## src/rtl/color_scan_sequencer.sv

```systemverilog
// Colour-sensor scan sequencer: walks the photodiode filters, runs one measurement
// handshake per channel and publishes a coherent RGB(C) frame with a valid strobe.
module color_scan_sequencer #(
  parameter int CNT_W       = 25,
  parameter int SETTLE_CYC  = 50000,
  parameter int TIMEOUT_CYC = 25000000,
  parameter int USE_CLEAR   = 0
) (
  input  logic             clk,
  input  logic             rst,
  input  logic             enable,
  input  logic             single,
  output logic             busy,
  output logic             s2,
  output logic             s3,
  output logic             oe_n,
  output logic [1:0]       channel,
  output logic             meas_start,
  input  logic             meas_done,
  input  logic [CNT_W-1:0] meas_count,
  output logic [CNT_W-1:0] red,
  output logic [CNT_W-1:0] green,
  output logic [CNT_W-1:0] blue,
  output logic [CNT_W-1:0] clear,
  output logic             frame_valid,
  output logic             timeout_err
);

  localparam int SET_W = (SETTLE_CYC > 1) ? $clog2(SETTLE_CYC) : 1;
  localparam int TO_W  = (TIMEOUT_CYC > 1) ? $clog2(TIMEOUT_CYC) : 1;
  localparam logic [SET_W-1:0] SET_LAST = SET_W'(SETTLE_CYC - 1);
  localparam logic [TO_W-1:0]  TO_LAST  = TO_W'(TIMEOUT_CYC - 1);
  localparam logic [1:0]       LAST_CH  = (USE_CLEAR != 0) ? 2'd3 : 2'd2;

  typedef enum logic [2:0] {IDLE, SETTLE, MEASURE, NEXT, PUBLISH} state_t;

  // Filter select {s2,s3} for a channel index: red, blue, green, clear.
  function automatic logic [1:0] sel_of(input logic [1:0] ch);
    logic [1:0] sel;
    case (ch)
      2'd0:    sel = 2'b00;
      2'd1:    sel = 2'b01;
      2'd2:    sel = 2'b11;
      default: sel = 2'b10;
    endcase
    return sel;
  endfunction

  state_t                    state_q, state_d;
  logic [1:0]                channel_q, channel_d;
  logic                      s2_q, s2_d, s3_q, s3_d;
  logic                      oe_n_q, oe_n_d;
  logic                      busy_q, busy_d;
  logic                      meas_start_q, meas_start_d;
  logic                      frame_valid_q, frame_valid_d;
  logic                      timeout_err_q, timeout_err_d;
  logic                      frame_to_q, frame_to_d;
  logic [SET_W-1:0]          settle_cnt_q, settle_cnt_d;
  logic [TO_W-1:0]           to_cnt_q, to_cnt_d;
  logic [3:0][CNT_W-1:0]     shadow_q, shadow_d;
  logic [CNT_W-1:0]          red_q, red_d, green_q, green_d;
  logic [CNT_W-1:0]          blue_q, blue_d, clear_q, clear_d;

  always_comb begin
    state_d       = state_q;
    channel_d     = channel_q;
    s2_d          = s2_q;
    s3_d          = s3_q;
    oe_n_d        = oe_n_q;
    busy_d        = busy_q;
    meas_start_d  = 1'b0;
    frame_valid_d = 1'b0;
    timeout_err_d = timeout_err_q;
    frame_to_d    = frame_to_q;
    settle_cnt_d  = settle_cnt_q;
    to_cnt_d      = to_cnt_q;
    shadow_d      = shadow_q;
    red_d         = red_q;
    green_d       = green_q;
    blue_d        = blue_q;
    clear_d       = clear_q;

    case (state_q)
      IDLE: begin
        if (enable || single) begin
          state_d       = SETTLE;
          channel_d     = 2'd0;
          {s2_d, s3_d}  = 2'b00;
          oe_n_d        = 1'b0;
          busy_d        = 1'b1;
          frame_to_d    = 1'b0;
          settle_cnt_d  = '0;
        end
      end

      SETTLE: begin
        if (settle_cnt_q == SET_LAST) begin
          state_d      = MEASURE;
          meas_start_d = 1'b1;
          settle_cnt_d = '0;
          to_cnt_d     = '0;
        end else begin
          settle_cnt_d = settle_cnt_q + SET_W'(1);
        end
      end

      MEASURE: begin
        // A done arriving together with our own start pulse belongs to nothing we asked for.
        if (meas_done && !meas_start_q) begin
          shadow_d[channel_q] = meas_count;
          state_d             = NEXT;
        end else if (to_cnt_q == TO_LAST) begin
          shadow_d[channel_q] = '1;
          frame_to_d          = 1'b1;
          state_d             = NEXT;
        end else begin
          to_cnt_d = to_cnt_q + TO_W'(1);
        end
      end

      NEXT: begin
        if (channel_q == LAST_CH) begin
          state_d       = PUBLISH;
          red_d         = shadow_q[0];
          blue_d        = shadow_q[1];
          green_d       = shadow_q[2];
          clear_d       = (USE_CLEAR != 0) ? shadow_q[3] : '0;
          frame_valid_d = 1'b1;
          timeout_err_d = frame_to_q;
        end else begin
          state_d      = SETTLE;
          channel_d    = channel_q + 2'd1;
          {s2_d, s3_d} = sel_of(channel_q + 2'd1);
          settle_cnt_d = '0;
        end
      end

      PUBLISH: begin
        channel_d    = 2'd0;
        {s2_d, s3_d} = 2'b00;
        settle_cnt_d = '0;
        if (enable) begin
          state_d    = SETTLE;
          frame_to_d = 1'b0;
        end else begin
          state_d = IDLE;
          busy_d  = 1'b0;
          oe_n_d  = 1'b1;
        end
      end

      default: state_d = IDLE;
    endcase
  end

  always_ff @(posedge clk or posedge rst) begin
    if (rst) begin
      state_q       <= IDLE;
      channel_q     <= 2'd0;
      s2_q          <= 1'b0;
      s3_q          <= 1'b0;
      oe_n_q        <= 1'b1;
      busy_q        <= 1'b0;
      meas_start_q  <= 1'b0;
      frame_valid_q <= 1'b0;
      timeout_err_q <= 1'b0;
      frame_to_q    <= 1'b0;
      settle_cnt_q  <= '0;
      to_cnt_q      <= '0;
      shadow_q      <= '0;
      red_q         <= '0;
      green_q       <= '0;
      blue_q        <= '0;
      clear_q       <= '0;
    end else begin
      state_q       <= state_d;
      channel_q     <= channel_d;
      s2_q          <= s2_d;
      s3_q          <= s3_d;
      oe_n_q        <= oe_n_d;
      busy_q        <= busy_d;
      meas_start_q  <= meas_start_d;
      frame_valid_q <= frame_valid_d;
      timeout_err_q <= timeout_err_d;
      frame_to_q    <= frame_to_d;
      settle_cnt_q  <= settle_cnt_d;
      to_cnt_q      <= to_cnt_d;
      shadow_q      <= shadow_d;
      red_q         <= red_d;
      green_q       <= green_d;
      blue_q        <= blue_d;
      clear_q       <= clear_d;
    end
  end

  assign busy        = busy_q;
  assign s2          = s2_q;
  assign s3          = s3_q;
  assign oe_n        = oe_n_q;
  assign channel     = channel_q;
  assign meas_start  = meas_start_q;
  assign frame_valid = frame_valid_q;
  assign timeout_err = timeout_err_q;
  assign red         = red_q;
  assign green       = green_q;
  assign blue        = blue_q;
  assign clear       = clear_q;

endmodule

```

## config.mk

```make
export PLATFORM = ihp-sg13g2
export DESIGN_NAME = color_scan_sequencer
export DESIGN_NICKNAME = d
export VERILOG_FILES = /design/src/rtl/color_scan_sequencer.sv
export SDC_FILE = /design/constraint.sdc
export NUM_CORES = 1
export LEC_CHECK = 0
export BUFFER_PORTS_ARGS = -buffer_cell sg13g2_buf_2
export CORE_UTILIZATION = 45
export DETAILED_ROUTE_END_ITERATION = 6
export PLACE_DENSITY_LB_ADDON = 0.2
export RECOVER_POWER = 25
export SLEW_MARGIN = 20
export SYNTH_ARGS = -nofsm -noshare
export SYNTH_HDL_FRONTEND = slang
export SYNTH_SLANG_ARGS = --single-unit
```

## constraint.sdc

```tcl
create_clock -name clk -period 8.5 [get_ports clk]
set_input_delay 0.85 -clock clk [delete_from_list [all_inputs] [get_ports clk]]
set_output_delay 0.85 -clock clk [all_outputs]
set_load 0.1 [all_outputs]
```

==> flow_summary_export.csv, run 1 <==
group,metric,value,unit
outcome,status,"complete, no violations",
worst_hold_path,min_path_type,"reg2reg",
sta,final_max_slew_viol_count,0,
worst_setup_path,crit_arrival,2.35,ns
global_route,grt_pass1_vias,6793,
power_and_ir_drop,p_leak,1190,nW
logic_synthesis,syn_area,16300,sq um
cts,cts.clk_slew.worst_paths,0.03,ns
worst_setup_path,crit_buf_inv,8,
sta,setup_ws,6.26,ns
floorplan,die_h,226,microns
floorplan,taps,0,
floorplan,std_cell_rows,50,
routing,drt-initial-drc-count,291,
worst_setup_path,criticalPathCategory,"in2async",
cts,cts_hold_buf,0,
power_and_ir_drop,power_density,113,nW/um^2
finish,syn2layout_area_growth,14.3,%
worst_setup_path,cp_slowest_cell,"buf_1",
routing,ant_nets,0,
floorplan,dieArea,50900,sq um
worst_setup_path,max_stage_delay,0.25,ns
routing,wire_per_inst,27.2,microns
worst_setup_path,rrSetupSlack,6.47,ns
floorplan,start_util,0.455,
worst_hold_path,worstHoldStart,"green[8]$_DFFE_PP0P_",
sta,rsz0062_at_grt,"no",
cts,post-cts-setup-buffers,0,
sta,setup_viol,0,
logic_synthesis,synth_seq_cells,203,
logic_synthesis,yosys_warnings,1,
cts,cts_max_level,2,
cts,insertion_delay,0.30,ns
sta,fanout_violations,0,
global_route,grt_max_degree,9,
sta,worstMarginPinSlew,0.485,ns
sta,finalHoldViolCount,0,
routing,wl,29500,microns
cts,numCtsBuffers,31,
global_route,overflow,0,
cts,clock_path_buffers,3,
worst_setup_path,critical-path-top-delay-family,"buffers and inverters",
sta,slew_headroom,0.806,
logic_synthesis,yosysSeqAreaShare,0.609,
place,dp_hpwl,22700,microns
floorplan,die_width,226,microns
place,port_buffers,113,
sta,fmax,447,MHz
place,dp.cells,1047,
cts,ctsResizeCount,0,
logic_synthesis,yosysTopAreaCellShare,0.609,
cts,clockRootBuffer,"buf_8",
cts,clock-sinks,203,
global_route,grtUsageTotal,0.0747,
place,post-place-ws,5.93,ns
worst_setup_path,start_kind,"primary input",
sta,whs,0.277,ns
sta,period_needed,2.24,ns
logic_synthesis,syn_inst,914,
sta,clock_skew,0.00844,ns
worst_setup_path,worst_path_most_repeated_cell,"buf_1",
logic_synthesis,ys_types,34,
worst_setup_path,cp-end-kind,"asynchronous set/reset pin",
logic_synthesis,synth_most_common_cell,"dfrbpq_1",
finish,fin_cells,1081,
logic_synthesis,ys.flop_type,"dfrbpq_1",
worst_setup_path,cp_data_required_time,8.61,ns
finish,drive_gt1_frac,0.139,
global_route,grt_antenna_before_repair,0,
logic_synthesis,synth.top_cells.by_count,"dfrbpq_1, inv_1, o21ai_1",
routing,first_pass_iters,4,
routing,drcViolationCount,0,
logic_synthesis,yosys.area.top_type,"dfrbpq_1",
place,gp_congestion,0.472,
finish,fin_nets,1110,
logic_synthesis,synthTopCellsByArea,"dfrbpq_1, o21ai_1, a22oi_1",
global_route,grt_pass1_wl,45700,microns
cts,cts_tree,"done",
job,drv_cap,0,
finish,final_util,0.520,
logic_synthesis,avgSynthCellArea,17.9,sq um
worst_setup_path,cp_max_fo,8,
worst_setup_path,crit_start,"rst",
sta,setup_tns,0,ns
floorplan,core,35900,sq um
sta,post-route-period-util,0.263,
routing,vias,6608,
worst_setup_path,reg2reg_from,"settle_cnt_q[1]$_DFFE_PP0P_",
worst_setup_path,path_cells,"buf_2 > inv_1 > buf_1 > buf_1 > buf_1 > buf_1 > buf_1 > buf_1",
power_and_ir_drop,max-vdd-ir-drop,1.31,mV
floorplan,ios,139,
finish,diodes,0,
routing,via_per_inst,6.11,
## path summary, 6_finish.rpt
kind                            depth (start not counted)                        to
worst max-delay path                                    8  shadow_q[37]$_DFFE_PP0P_
min in group asynchronous                               2     green[24]$_DFFE_PP0P_
max in group clk                                        8   to_cnt_q[2]$_DFFE_PP0P_
worst min register to register                          2      green[8]$_DFFE_PP0P_
worst max register to register                          8   to_cnt_q[2]$_DFFE_PP0P_
worst min-delay path                                    2      green[8]$_DFFE_PP0P_
## registers in the layout, indices dropped and copies added (netlist names), 2 cells and up
register	flops
state_q	3
settle_cnt_q	16
channel	2
shadow_q	75
green	25
to_cnt_q	25
red	25
blue	25
## routing by layer
metal / track usage / part of all wire / routed length, microns
Metal3: 0.123 / 0.45 / 13400
Metal4: 0.000172 / 0.017 / 487
Metal5: 0 / 0 / 0
Metal2: 0.181 / 0.53 / 15600
## logic make-up (layout without fill, tap and decap cells)
family / Yosys count / after routing / synth area share
AOI/OAI and AO/OA: 215 / 215 / 0.131
buffers and inverters: 224 / 367 / 0.0995
xor gates and xnor gates: 11 / 11 / 0.00978
muxes: 9 / 9 / 0.0100
DFF: 203 / 203 / 0.609
other: 1 / 25 / 0.000444
and+or+nand+nor: 251 / 251 / 0.141
## where the power goes
part           internal [mW]  switching [mW]
combinational        0.00783          0.0444
sequential              1.24        0.000782
clock                  0.536           0.275
## tightest hold or removal path: stages (launching register included)
cell,delay (ns)
dfrbpq_1,0.17
nand2_1,0.03
o21ai_1,0.04
## stage by stage
stage | cell area [sq um] | power [mW]
after floorplan | 16500 | 1.30
after global placement | 17300 | 1.31
after detailed placement | 17300 | 1.31
after CTS | 18700 | 2.11
after global routing | 18700 | 2.15
final | 18700 | 2.11
## final cells by class
cell class,instances,area [sq um]
Clock buffer,34,1430
Fill cell,1983,17200
Inverter,127,691
Multi-Input combinational cell,486,4730
Sequential cell,203,9940
Tie cell,25,181
Timing Repair Buffer,206,1700
## layout by cell type, fill, tap and decap left out, drive strengths merged
master	n
xor2	7
a21oi	14
tielo	25
nand3	29
nor4	10
mux2	9
and4	8
nor2	29
or4	2
or2	2
dfrbpq	203
nand2	91
nor2b	8
a21o	5
or3	11
a221oi	4
buf	240
nand4	25
a22oi	81
nand3b	3
o21ai	111
nor3	15
and3	3
nand2b	9
xnor2	4
inv	127
and2	6
(Power assumes the default switching activity.)
==> run 2, diff against run 1 <==
- ABC_AREA: default -> 1
- clock period: 8.5 -> 2.3 ns (I/O delays scaled with it)
==> run 2 against run 1 <==
Effect of this change: first-iteration DRC count is 38% lower; clock skew is 0.0044 ns higher; clock power grew to 3.7 times the previous value; sequential cell count unchanged; register-to-register slack lost 6.1 ns; sequential power rose to 3.8 times the previous value; final cell count decreased by 7.5%; critical endpoint is now to_cnt_q[24]$_DFFE_PP0P_; routed wire length is 8.0% lower; critical path depth grew 4; synthesized area fell by 5.3%.
==> flow_summary_export.csv, run 2 <==
group,metric,value,unit
outcome,status,"complete, no violations",
cts,clockRootBuffer,"buf_8",
finish,final_cell_mix,"dfrbpq_1, buf_2, nand2_1",
sta,setup_tns,0,ns
logic_synthesis,synth-xor-area-share,0,
sta,setup_ws,0.353,ns
worst_setup_path,crit_start,"to_cnt_q[1]$_DFFE_PP0P_",
cts,cts_hold_buf,0,
cts,clock-sinks,203,
global_route,grt_pass1_vias,6193,
global_route,grtUsageTotal,0.0729,
worst_setup_path,cp-end-kind,"register",
power_and_ir_drop,power_density,428,nW/um^2
cts,numCtsBuffers,31,
power_and_ir_drop,p_clk_frac,0.380,
power_and_ir_drop,p_switching,1.15,mW
floorplan,std_cell_rows,48,
floorplan,start_util,0.461,
logic_synthesis,synth_comb_area_leader,"simple AND/OR/NAND/NOR gates",
logic_synthesis,synthTopCellsByArea,"dfrbpq_1, mux2_1, o21ai_1",
logic_synthesis,syn_area,15500,sq um
finish,largest_register,"shadow_q",
logic_synthesis,yosys_warnings,1,
global_route,grt_antenna_before_repair,0,
floorplan,ios,139,
routing,ant_nets,0,
routing,via_per_inst,5.85,
sta,slew_headroom,0.855,
logic_synthesis,syn_inst,803,
worst_setup_path,cp_data_required_time,2.48,ns
sta,worstMarginPinSlew,0.364,ns
logic_synthesis,synth_compound_area_frac,0.0762,
floorplan,die_width,220,microns
power_and_ir_drop,sequentialPowerShare,0.597,
floorplan,core,33500,sq um
finish,multi_input_area,4650,sq um
cts,cts.clk_slew.worst_paths,0.03,ns
finish,fin_cells,1000,
sta,setup_viol,0,
finish,seqCellArea,9940,sq um
sta,post-route-period-util,0.847,
floorplan,die_h,220,microns
global_route,grt_pass1_wl,41900,microns
worst_hold_path,worstHoldStart,"meas_count[14]",
global_route,grt_max_degree,9,
worst_setup_path,start_kind,"register",
sta,period_needed,1.95,ns
routing,first_pass_iters,4,
cts,cts_max_level,2,
cts,insertion_delay,0.30,ns
routing,drcViolationCount,0,
sta,fanout_violations,0,
routing,drt-initial-drc-count,180,
finish,largest_register_ffs,75,
place,dp_hpwl,21000,microns
logic_synthesis,yosys.area_share.simple,0.135,
logic_synthesis,yosysSeqAreaShare,0.643,
worst_setup_path,cp_max_fo,4,
place,dp.cells,963,
worst_setup_path,crit_arrival,2.13,ns
job,drv_cap,0,
routing,wire_per_inst,27.1,microns
sta,rsz0062_at_grt,"no",
finish,drive_gt1_frac,0.169,
floorplan,dieArea,48600,sq um
power_and_ir_drop,max-vdd-ir-drop,8.58,mV
logic_synthesis,ys.flop_type,"dfrbpq_1",
logic_synthesis,synth_seq_cells,203,
floorplan,taps,0,
logic_synthesis,yosysTopAreaCellShare,0.643,
logic_synthesis,yosys.area.top_type,"dfrbpq_1",
power_and_ir_drop,power_frac_comb,0.023,
place,gp_congestion,0.495,
logic_synthesis,ys_types,25,
sta,final_max_slew_viol_count,0,
sta,clock_skew,0.0128,ns
logic_synthesis,synth_most_common_cell,"dfrbpq_1",
sta,finalHoldViolCount,0,
logic_synthesis,muxShareOfSynthArea,0.0891,
place,port_buffers,113,
sta,fmax,513,MHz
global_route,overflow,0,
finish,final_common_cell,"dfrbpq_1",
worst_setup_path,reg2reg_from,"to_cnt_q[1]$_DFFE_PP0P_",
cts,clock_path_buffers,3,
finish,fillers,1760,
power_and_ir_drop,p_int,6.69,mW
power_and_ir_drop,p_leak,1070,nW
finish,syn2layout_area_growth,18.5,%
place,post-place-ws,0.195,ns
worst_hold_path,min_path_type,"in2reg",
cts,cts_tree,"done",
cts,ctsResizeCount,0,
power_and_ir_drop,switching_share,0.147,
cts,post-cts-setup-buffers,0,
routing,vias,5851,
worst_setup_path,criticalPathCategory,"reg2reg",
routing,wl,27100,microns
logic_synthesis,synth.top_cells.by_count,"dfrbpq_1, nand2_1, o21ai_1",
logic_synthesis,avgSynthCellArea,19.3,sq um
finish,fin_nets,1029,
finish,diodes,0,
## run 2: final timing paths
path,to,slack (ns),depth (start not counted)
min in group asynchronous,shadow_q[13]$_DFFE_PP0P_,0.48,3
setup reg to reg,to_cnt_q[24]$_DFFE_PP0P_,0.35,12
setup / recovery,to_cnt_q[24]$_DFFE_PP0P_,0.35,12
hold reg to reg,settle_cnt_q[4]$_DFFE_PP0P_,0.28,2
max in group asynchronous,red[17]$_DFFE_PP0P_,1.20,5
hold / removal,shadow_q[64]$_DFFE_PP0P_,0.18,3
## run 2: kinds of logic after synthesis
logic type / after synthesis
simple gates: 257
compound gates: 129
other cells: 1
buf+inv: 137
mux: 76
flops: 203
## run 2: per-stage QoR
stage / area, sq um / utilization / hold WS (ns) / power [mW]
floorplan: 15600 / - / 0.262 / 4.87
global placement: 16900 / 0.503 / 0.277 / 4.90
detailed placement: 16900 / 0.503 / 0.279 / 4.90
CTS: 18300 / 0.546 / 0.163 / 7.87
global route: 18300 / 0.547 / 0.170 / 8.00
finish: 18300 / 0.547 / 0.184 / 7.84
## run 2: critical path, stage by stage (launching register included)
cell and delay [ns]:
dfrbpq_1 0.19, nand2_2 0.08, nor3_2 0.09, nand4_1 0.22, nor3_2 0.12, nand4_1 0.23
nor3_2 0.13, nand4_1 0.22, nor3_2 0.16, nand4_1 0.21, nor2_2 0.08, nor2_1 0.04
nor2_1 0.05
## run 2: final cells by class
type,instances,area share
inverters,76,0.0231
repair buffers,200,0.0923
tie cells,25,0.00990
multi-input cells,462,0.254
clock buffers,34,0.0782
flip-flops and latches,203,0.543
## run 2: power groups by stage
stage	clock, mW	combinational [mW]	sequential (mW)
4_1_cts	3.01	0.180	4.68
3_3_place_gp	0	0.180	4.72
2_1_floorplan	0	0.134	4.74
3_5_place_dp	0	0.180	4.72
6_report	2.98	0.181	4.68
5_1_grt	3.13	0.194	4.68
## run 2: per-layer routing
metal	GRT usage	up-vias	wire length, microns
Metal2	0.175	2656	14500
Metal5	0	-	0
Metal4	0	0	106
Metal1	-	3170	-
Metal3	0.122	25	12500
